## config.mk

```make
export PLATFORM = asap7
export DESIGN_NAME = ahb_ram_slave_ctrl_flat
export DESIGN_NICKNAME = d
export VERILOG_FILES = /design/src/rtl/ahb_pkg.sv /design/src/rtl/ahb_ram_slave_ctrl_if.sv /design/src/rtl/ahb_xfer_check.sv /design/src/rtl/ahb_ram_slave_ctrl.sv /design/src/flat_wrapper.sv
export SDC_FILE = /design/constraint.sdc
export NUM_CORES = 1
export LEC_CHECK = 0
export BUFFER_PORTS_ARGS = -buffer_cell BUFx4_ASAP7_75t_R
export CAP_MARGIN = 20
export CORE_MARGIN = 2
export CORE_UTILIZATION = 45
export CORNER = WC
export CTS_CLUSTER_SIZE = 30
export DETAILED_ROUTE_END_ITERATION = 8
export GPL_ROUTABILITY_DRIVEN = 1
export HOLD_SLACK_MARGIN = 5.0
export PLACE_DENSITY = 0.83
export SYNTH_ARGS = -nofsm -noshare
export SYNTH_HDL_FRONTEND = slang
export SYNTH_SLANG_ARGS = --single-unit
```

## constraint.sdc

```tcl
# times in ps, capacitances in fF
create_clock -name clk -period 440 [get_ports clk]
set_input_delay 44 -clock clk [delete_from_list [all_inputs] [get_ports clk]]
set_output_delay 44 -clock clk [all_outputs]
set_load 0.5 [all_outputs]
```

## src/rtl/ahb_pkg.sv

```systemverilog
// ----------------------------------------------------------------------------
// ahb_pkg
// Shared AHB-Lite definitions for the slave front ends: HTRANS/HSIZE/HRESP
// codes, the RAM controller state encoding and the captured-transfer record.
// ----------------------------------------------------------------------------
package ahb_pkg;

    localparam logic [1:0] HTRANS_IDLE   = 2'b00;
    localparam logic [1:0] HTRANS_BUSY   = 2'b01;
    localparam logic [1:0] HTRANS_NONSEQ = 2'b10;
    localparam logic [1:0] HTRANS_SEQ    = 2'b11;

    localparam logic [2:0] HSIZE_WORD  = 3'b010;

    localparam logic       HRESP_OKAY  = 1'b0;
    localparam logic       HRESP_ERROR = 1'b1;

    typedef enum logic [2:0] {
        ST_IDLE,
        ST_WR,
        ST_RD_WAIT,
        ST_RD_DATA,
        ST_ERR1,
        ST_ERR2
    } ctrl_state_t;

    // Address-phase information carried into the data phase.
    typedef struct packed {
        logic [31:0] addr;
        logic        write;
        logic        legal;
    } xfer_t;

    // A real transfer is requested only for NONSEQ/SEQ with the slave selected;
    // IDLE and BUSY never start a data phase.
    function automatic logic is_xfer(input logic hsel, input logic [1:0] htrans);
        return hsel && ((htrans == HTRANS_NONSEQ) || (htrans == HTRANS_SEQ));
    endfunction

endpackage

```

## src/rtl/ahb_ram_slave_ctrl_if.sv

```systemverilog
// ----------------------------------------------------------------------------
// ahb_ram_slave_ctrl_if
// AHB-Lite slave-side bus bundle.
//   master modport: drives HSEL/HADDR/HTRANS/HWRITE/HSIZE/HREADY/HWDATA,
//                   receives HRDATA/HREADYOUT/HRESP.
//   slave  modport: the mirror image.
// Handshake: an address phase is taken when HSEL & HREADY & HTRANS is
// NONSEQ/SEQ at a rising edge; the data phase completes at the first rising
// edge where HREADYOUT is high, with HRESP/HRDATA valid in that cycle.
// ----------------------------------------------------------------------------
interface ahb_ram_slave_ctrl_if;

    logic        HSEL;
    logic [31:0] HADDR;
    logic [1:0]  HTRANS;
    logic        HWRITE;
    logic [2:0]  HSIZE;
    logic        HREADY;
    logic [31:0] HWDATA;
    logic [31:0] HRDATA;
    logic        HREADYOUT;
    logic        HRESP;

    modport master (
        output HSEL, HADDR, HTRANS, HWRITE, HSIZE, HREADY, HWDATA,
        input  HRDATA, HREADYOUT, HRESP
    );

    modport slave (
        input  HSEL, HADDR, HTRANS, HWRITE, HSIZE, HREADY, HWDATA,
        output HRDATA, HREADYOUT, HRESP
    );

endinterface

```

## src/rtl/ahb_xfer_check.sv

```systemverilog
// ----------------------------------------------------------------------------
// ahb_xfer_check
// Combinational legality check for a word-only AHB slave.
//   haddr_i : address-phase HADDR
//   hsize_i : address-phase HSIZE
//   legal_o : 1 when the transfer is a word, word-aligned and inside MEM_BYTES
// ----------------------------------------------------------------------------
module ahb_xfer_check
    import ahb_pkg::*;
#(
    parameter int MEM_BYTES = 1024
) (
    input  logic [31:0] haddr_i,
    input  logic [2:0]  hsize_i,
    output logic        legal_o
);

    assign legal_o = (hsize_i == HSIZE_WORD) &&
                     (haddr_i[1:0] == 2'b00) &&
                     (haddr_i < 32'(MEM_BYTES));

endmodule

```

## src/rtl/ahb_ram_slave_ctrl.sv

```systemverilog
// ----------------------------------------------------------------------------
// ahb_ram_slave_ctrl
// AHB-Lite slave front end for the registered-read Data_Memory.
//   clk, reset_n    : clock, asynchronous active-low reset
//   ahb (slave)     : AHB-Lite bus bundle
//   mem_sel         : Data_Memory select (HSEL2)
//   mem_write/read  : memory strobes, never both high
//   address_ram     : captured byte address of the current data phase
//   write_data      : memory write data (HWDATA during the write data phase)
//   read_data       : registered memory read data
//   state_dbg_o     : current controller state
// Writes complete with zero wait; reads hold HREADYOUT low for RD_WAIT
// cycles (1..4) and strobe the memory in the last of them; illegal transfers
// get the two-cycle ERROR response.
// ----------------------------------------------------------------------------
module ahb_ram_slave_ctrl
    import ahb_pkg::*;
#(
    parameter int MEM_BYTES = 1024,
    parameter int RD_WAIT   = 1
) (
    input  logic                 clk,
    input  logic                 reset_n,
    ahb_ram_slave_ctrl_if.slave  ahb,
    output logic                 mem_sel,
    output logic                 mem_write,
    output logic                 mem_read,
    output logic [31:0]          address_ram,
    output logic [31:0]          write_data,
    input  logic [31:0]          read_data,
    output ctrl_state_t          state_dbg_o
);

    localparam logic [2:0] RD_LAST = 3'(RD_WAIT - 1);

    ctrl_state_t state_q, state_d;
    xfer_t       xfer_q, xfer_d;
    logic [2:0]  cnt_q, cnt_d;
    logic        legal;
    logic        accept_state;

    ahb_xfer_check #(.MEM_BYTES(MEM_BYTES)) u_check (
        .haddr_i (ahb.HADDR),
        .hsize_i (ahb.HSIZE),
        .legal_o (legal)
    );

    always_ff @(posedge clk or negedge reset_n) begin
        if (!reset_n) begin
            state_q <= ST_IDLE;
            xfer_q  <= '0;
            cnt_q   <= '0;
        end else begin
            state_q <= state_d;
            xfer_q  <= xfer_d;
            cnt_q   <= cnt_d;
        end
    end

    always_comb begin
        state_d       = state_q;
        xfer_d        = xfer_q;
        cnt_d         = cnt_q;
        accept_state  = 1'b0;
        ahb.HREADYOUT = 1'b1;
        ahb.HRESP     = HRESP_OKAY;
        ahb.HRDATA    = '0;
        mem_sel       = 1'b0;
        mem_write     = 1'b0;
        mem_read      = 1'b0;
        address_ram   = '0;
        write_data    = '0;

        case (state_q)
            ST_IDLE: accept_state = 1'b1;
            ST_WR: begin
                accept_state = 1'b1;
                // The captured flags re-qualify the strobe so an illegal
                // transfer can never reach the memory.
                if (xfer_q.write && xfer_q.legal) begin
                    mem_sel     = 1'b1;
                    mem_write   = 1'b1;
                    address_ram = xfer_q.addr;
                    write_data  = ahb.HWDATA;
                end
            end
            ST_RD_WAIT: begin
                ahb.HREADYOUT = 1'b0;
                if (cnt_q == RD_LAST) begin
                    // Memory registers read_data at the edge closing this cycle.
                    if (!xfer_q.write && xfer_q.legal) begin
                        mem_sel     = 1'b1;
                        mem_read    = 1'b1;
                        address_ram = xfer_q.addr;
                    end
                    cnt_d   = '0;
                    state_d = ST_RD_DATA;
                end else begin
                    cnt_d = cnt_q + 3'd1;
                end
            end
            ST_RD_DATA: begin
                accept_state = 1'b1;
                ahb.HRDATA   = read_data;
            end
            ST_ERR1: begin
                ahb.HREADYOUT = 1'b0;
                ahb.HRESP     = HRESP_ERROR;
                state_d       = ST_ERR2;
            end
            ST_ERR2: begin
                accept_state = 1'b1;
                ahb.HRESP    = HRESP_ERROR;
            end
            default: state_d = ST_IDLE;
        endcase

        // With HREADY low another slave is stalling the bus: hold everything.
        if (accept_state && ahb.HREADY) begin
            if (is_xfer(ahb.HSEL, ahb.HTRANS)) begin
                xfer_d = '{addr: ahb.HADDR, write: ahb.HWRITE, legal: legal};
                cnt_d  = '0;
                if (!legal)          state_d = ST_ERR1;
                else if (ahb.HWRITE) state_d = ST_WR;
                else                 state_d = ST_RD_WAIT;
            end else begin
                state_d = ST_IDLE;
            end
        end
    end

    assign state_dbg_o = state_q;

endmodule

```

## src/flat_wrapper.sv

```systemverilog
// flat-port wrapper written by rule: the top's interface ports become plain ports
module ahb_ram_slave_ctrl_flat import ahb_pkg::*;
#(
    parameter int MEM_BYTES = 1024,
    parameter int RD_WAIT   = 1
)
  (clk, reset_n, mem_sel, mem_write, mem_read, address_ram, write_data, read_data, state_dbg_o, ahb_HSEL, ahb_HADDR, ahb_HTRANS, ahb_HWRITE, ahb_HSIZE, ahb_HREADY, ahb_HWDATA, ahb_HRDATA, ahb_HREADYOUT, ahb_HRESP);
  ahb_ram_slave_ctrl_if ahb_i ();
  input  logic clk;
  input  logic reset_n;
  output logic mem_sel;
  output logic mem_write;
  output logic mem_read;
  output logic [31:0] address_ram;
  output logic [31:0] write_data;
  input  logic [31:0] read_data;
  output ctrl_state_t state_dbg_o;
  input wire logic [$bits(ahb_i.HSEL)-1:0] ahb_HSEL;
  input wire logic [$bits(ahb_i.HADDR)-1:0] ahb_HADDR;
  input wire logic [$bits(ahb_i.HTRANS)-1:0] ahb_HTRANS;
  input wire logic [$bits(ahb_i.HWRITE)-1:0] ahb_HWRITE;
  input wire logic [$bits(ahb_i.HSIZE)-1:0] ahb_HSIZE;
  input wire logic [$bits(ahb_i.HREADY)-1:0] ahb_HREADY;
  input wire logic [$bits(ahb_i.HWDATA)-1:0] ahb_HWDATA;
  output wire logic [$bits(ahb_i.HRDATA)-1:0] ahb_HRDATA;
  output wire logic [$bits(ahb_i.HREADYOUT)-1:0] ahb_HREADYOUT;
  output wire logic [$bits(ahb_i.HRESP)-1:0] ahb_HRESP;
  assign ahb_i.HSEL = ahb_HSEL;
  assign ahb_i.HADDR = ahb_HADDR;
  assign ahb_i.HTRANS = ahb_HTRANS;
  assign ahb_i.HWRITE = ahb_HWRITE;
  assign ahb_i.HSIZE = ahb_HSIZE;
  assign ahb_i.HREADY = ahb_HREADY;
  assign ahb_i.HWDATA = ahb_HWDATA;
  assign ahb_HRDATA = ahb_i.HRDATA;
  assign ahb_HREADYOUT = ahb_i.HREADYOUT;
  assign ahb_HRESP = ahb_i.HRESP;
  ahb_ram_slave_ctrl #(.MEM_BYTES(MEM_BYTES), .RD_WAIT(RD_WAIT)) u_core (.clk(clk), .reset_n(reset_n), .ahb(ahb_i), .mem_sel(mem_sel), .mem_write(mem_write), .mem_read(mem_read), .address_ram(address_ram), .write_data(write_data), .read_data(read_data), .state_dbg_o(state_dbg_o));
endmodule
```

==> results.py <==
metrics = {
    "setup_path": {
        "endpoint_kind": "output pin",
        "slowest_delay_ps": 134,
        "critPathKind": "reg -> out",
        "critical_path_arrival_ps": 472,
        "cp.required_ps": 396,
        "crit_chain": "INVx3 -> OR4x1 -> OA21x2 -> BUFx12f -> NOR2x2 -> BUFx6f",
        "r2r_setup_slack_ps": 13,
        "crit_fanout": 8,
        "cpMaxStageDelayCell": "DFFASRHQNx1",
        "start_kind": "register",
    },
    "yosys": {
        "synthXorXnorAreaFrac_pct": 0.787,
        "synth-simple-area-share_pct": 39.2,
        "syn_avg_cell_area_um2": 0.131,
        "synthAdderAreaFrac_pct": 0.322,
        "yosysUniqueCellTypes": 30,
        "syn_area_um2": 40.8,
        "synth_comb_area_leader": "simple AND/OR/NAND/NOR gates",
        "syn_inst": 311,
        "yosys-top-cells-count": "AND2x2 (67), DFFASRHQNx1 (40), INVx1 (39)",
        "synth_area_leaders": "DFFASRHQNx1 (37%), AND2x2 (14%), NOR2x2 (10%)",
        "synth_seq_cells": 40,
        "seq_area_frac_synth_pct": 37.2,
        "synth_most_common_cell": "AND2x2",
        "synth_top_area_cell": "DFFASRHQNx1",
        "synth_compound_area_share_pct": 10.6,
        "synthArstFlopShare_pct": 100,
        "synth.top_cell.area_share_pct": 37.2,
        "synth_warnings": 1,
        "synth_ff_type": "DFFASRHQNx1",
    },
    "floorplanning": {
        "rows": 34,
        "die_x_um": 13.5,
        "die_h_um": 13.5,
        "ios": 210,
        "dieArea_um2": 183,
        "start_util_pct": 47.0,
        "coreArea_um2": 86.8,
    },
    "pwr": {
        "p_leak_uw": 1.43,
        "p_total_uw": 411,
        "peakVddDrop_uv": 1860,
        "power.density_nw_per_um2": 5580,
    },
    "global_route": {
        "grt_use_total_pct": 10.2,
        "grt_max_degree": 41,
        "grt_pass1_wl_um": 2330,
        "grt-ovfl-total": 0,
        "grt_pass1_vias": 3907,
    },
    "timing": {
        "drv_slew": 0,
        "slew_headroom_pct": 59.6,
        "fin_ws_ps": -76.5,
        "fmax_ghz": 1.94,
        "fin_crit_sh_pct": 117,
        "setup_tns_ps": -5421,
        "tightest_slew_ps": 129,
        "rsz0062_at_grt": "true",
        "period_needed_ps": 516,
        "setup_viol": 98,
        "fin_skew_ps": 11.2,
        "finalHoldViolCount": 0,
    },
    "route": {
        "vias_per_cell": 6.20,
        "wl_per_cell_um": 2.50,
        "ant_nets": 0,
        "drc": 0,
        "first_pass_iters": 4,
        "vias": 4087,
        "drtIter0Drc": 106,
        "totalWireLength_um": 1650,
    },
    "clock_tree": {
        "clock_sinks": 40,
        "cts_tree": "done",
        "htreeDepth": 2,
        "insertion_delay_ps": 85,
        "clockBufferDepth": 2,
        "cts_root_buf": "BUFx2",
        "path_clk_slew_ps": 68,
        "cts_buffers": 5,
    },
    "cells_and_area": {
        "fin_nets": 696,
        "nFillCells": 363,
        "antenna_cells": 0,
        "areaGrowthSynthToFinish_pct": 80.6,
        "drive_gt1_share_pct": 66.3,
    },
    "placed_design": {
        "gp_congestion": 0.579,
        "hpwl_um": 1260,
        "portBuffers": 208,
    },
    "run": {
        "maxCapViolations": 0,
    },
    "worst_hold_path": {
        "worstHoldPathType": "in -> reg",
    },
    "outcome": {
        "outcome": "finished, violations left",
        "violations": "negative setup slack",
    },
}
## repair_timing
action,4_1_cts,5_1_grt
hold buffers,7,11
cloned,6,0
setup endpoints to repair,98,99
endpoints found under the hold margin,44,11
setup buffers,6,0
pin swaps,20,16
## final cells by class
cell class | instances | area [um^2] | area share [%]
Clock inverter | 3 | 0.277 | 0.376
Timing Repair Buffer | 255 | 29.3 | 39.8
Tie cell | 40 | 1.75 | 2.38
Clock buffer | 5 | 0.365 | 0.495
Sequential cell | 40 | 15.2 | 20.6
Tap cell | 68 | 1.98 | 2.69
Inverter | 43 | 2.01 | 2.73
Multi-Input combinational cell | 205 | 22.8 | 30.9
## worst max-delay path: cells and delay by family, from the launching register on
| family | cells | cell delay [ps] |
|---|---|---|
| DFF | 1 | 134 |
| buffers and inverters | 3 | 92 |
| and+or+nand+nor | 2 | 82 |
| AOI/OAI and AO/OA | 1 | 69 |
## final timing paths
check,start,endpoint,depth (start not counted)
min in group asynchronous,reset_n,u_core.xfer_q[25],4
worst max register to register,u_core.state_dbg_o[2],u_core.state_dbg_o[0],5
max in group asynchronous,reset_n,u_core.cnt_q[1],4
worst max-delay path,u_core.state_dbg_o[2],address_ram[7],6
worst min register to register,u_core.xfer_q[1],u_core.xfer_q[1],2
worst min-delay path,ahb_HADDR[31],u_core.xfer_q[33],3
## layer usage
metal	track usage [%]	vias to the layer above	wire, um
M1	-	1498	-
M2	19.1	2144	511
M3	20.4	357	754
M4	7.91	86	303
M5	2.66	2	75
M6	0	0	1
M7	0	-	0
## sequential cells by signal, summed over array words and instances (netlist names)
signal	flops
u_core.cnt_q	3
u_core.state_dbg_o	3
u_core.xfer_q	34
## placed cells by master (no fill, tap or decap), drive strengths merged, types with 2 or more instances in the layout
| cell type | synthesis | layout |
|---|---|---|
| XOR2 | 2 | 2 |
| DFFASRHQN | 40 | 40 |
| AO22 | 2 | 2 |
| AND2 | 67 | 67 |
| OA21 | 4 | 4 |
| OR4 | 6 | 6 |
| NAND2 | 6 | 6 |
| TIEHI | 1 | 40 |
| OR3 | 2 | 2 |
| BUF | 22 | 260 |
| OR5 | 4 | 4 |
| INV | 43 | 46 |
| NOR2 | 33 | 33 |
| AO21 | 36 | 36 |
| AND3 | 37 | 37 |
## power by group
| group | switching, uW | leakage (uW) | internal (uW) | total, uW |
|---|---|---|---|---|
| Clock | 30.7 | 0.00931 | 12.4 | 43.1 |
| Combinational | 85.8 | 1.33 | 125 | 212 |
| Sequential | 35.1 | 0.0905 | 120 | 155 |
| Total | 152 | 1.43 | 258 | 411 |
## through the flow
step | util (%) | setup WS [ps] | hold slack [ps] | area (um^2) | instances
floorplan | - | 51.5 | 15.8 | 42.5 | 350
global placement | 74.3 | 10.3 | 81.9 | 64.5 | 621
detailed placement | 74.3 | 7.97 | 83.1 | 64.5 | 621
CTS | 82.3 | -72.8 | 5.68 | 71.4 | 648
global route | 84.8 | -89.4 | 5.17 | 73.6 | 659
finish | 84.8 | -76.5 | 10.0 | 73.6 | 659
## cell families after synthesis
group / Yosys count
other cells: 1
flops: 40
fa+ha+maj: 1
compound gates: 44
simple gates: 158
xor+xnor: 2
buf+inv: 65
(Power assumes the default switching activity.)
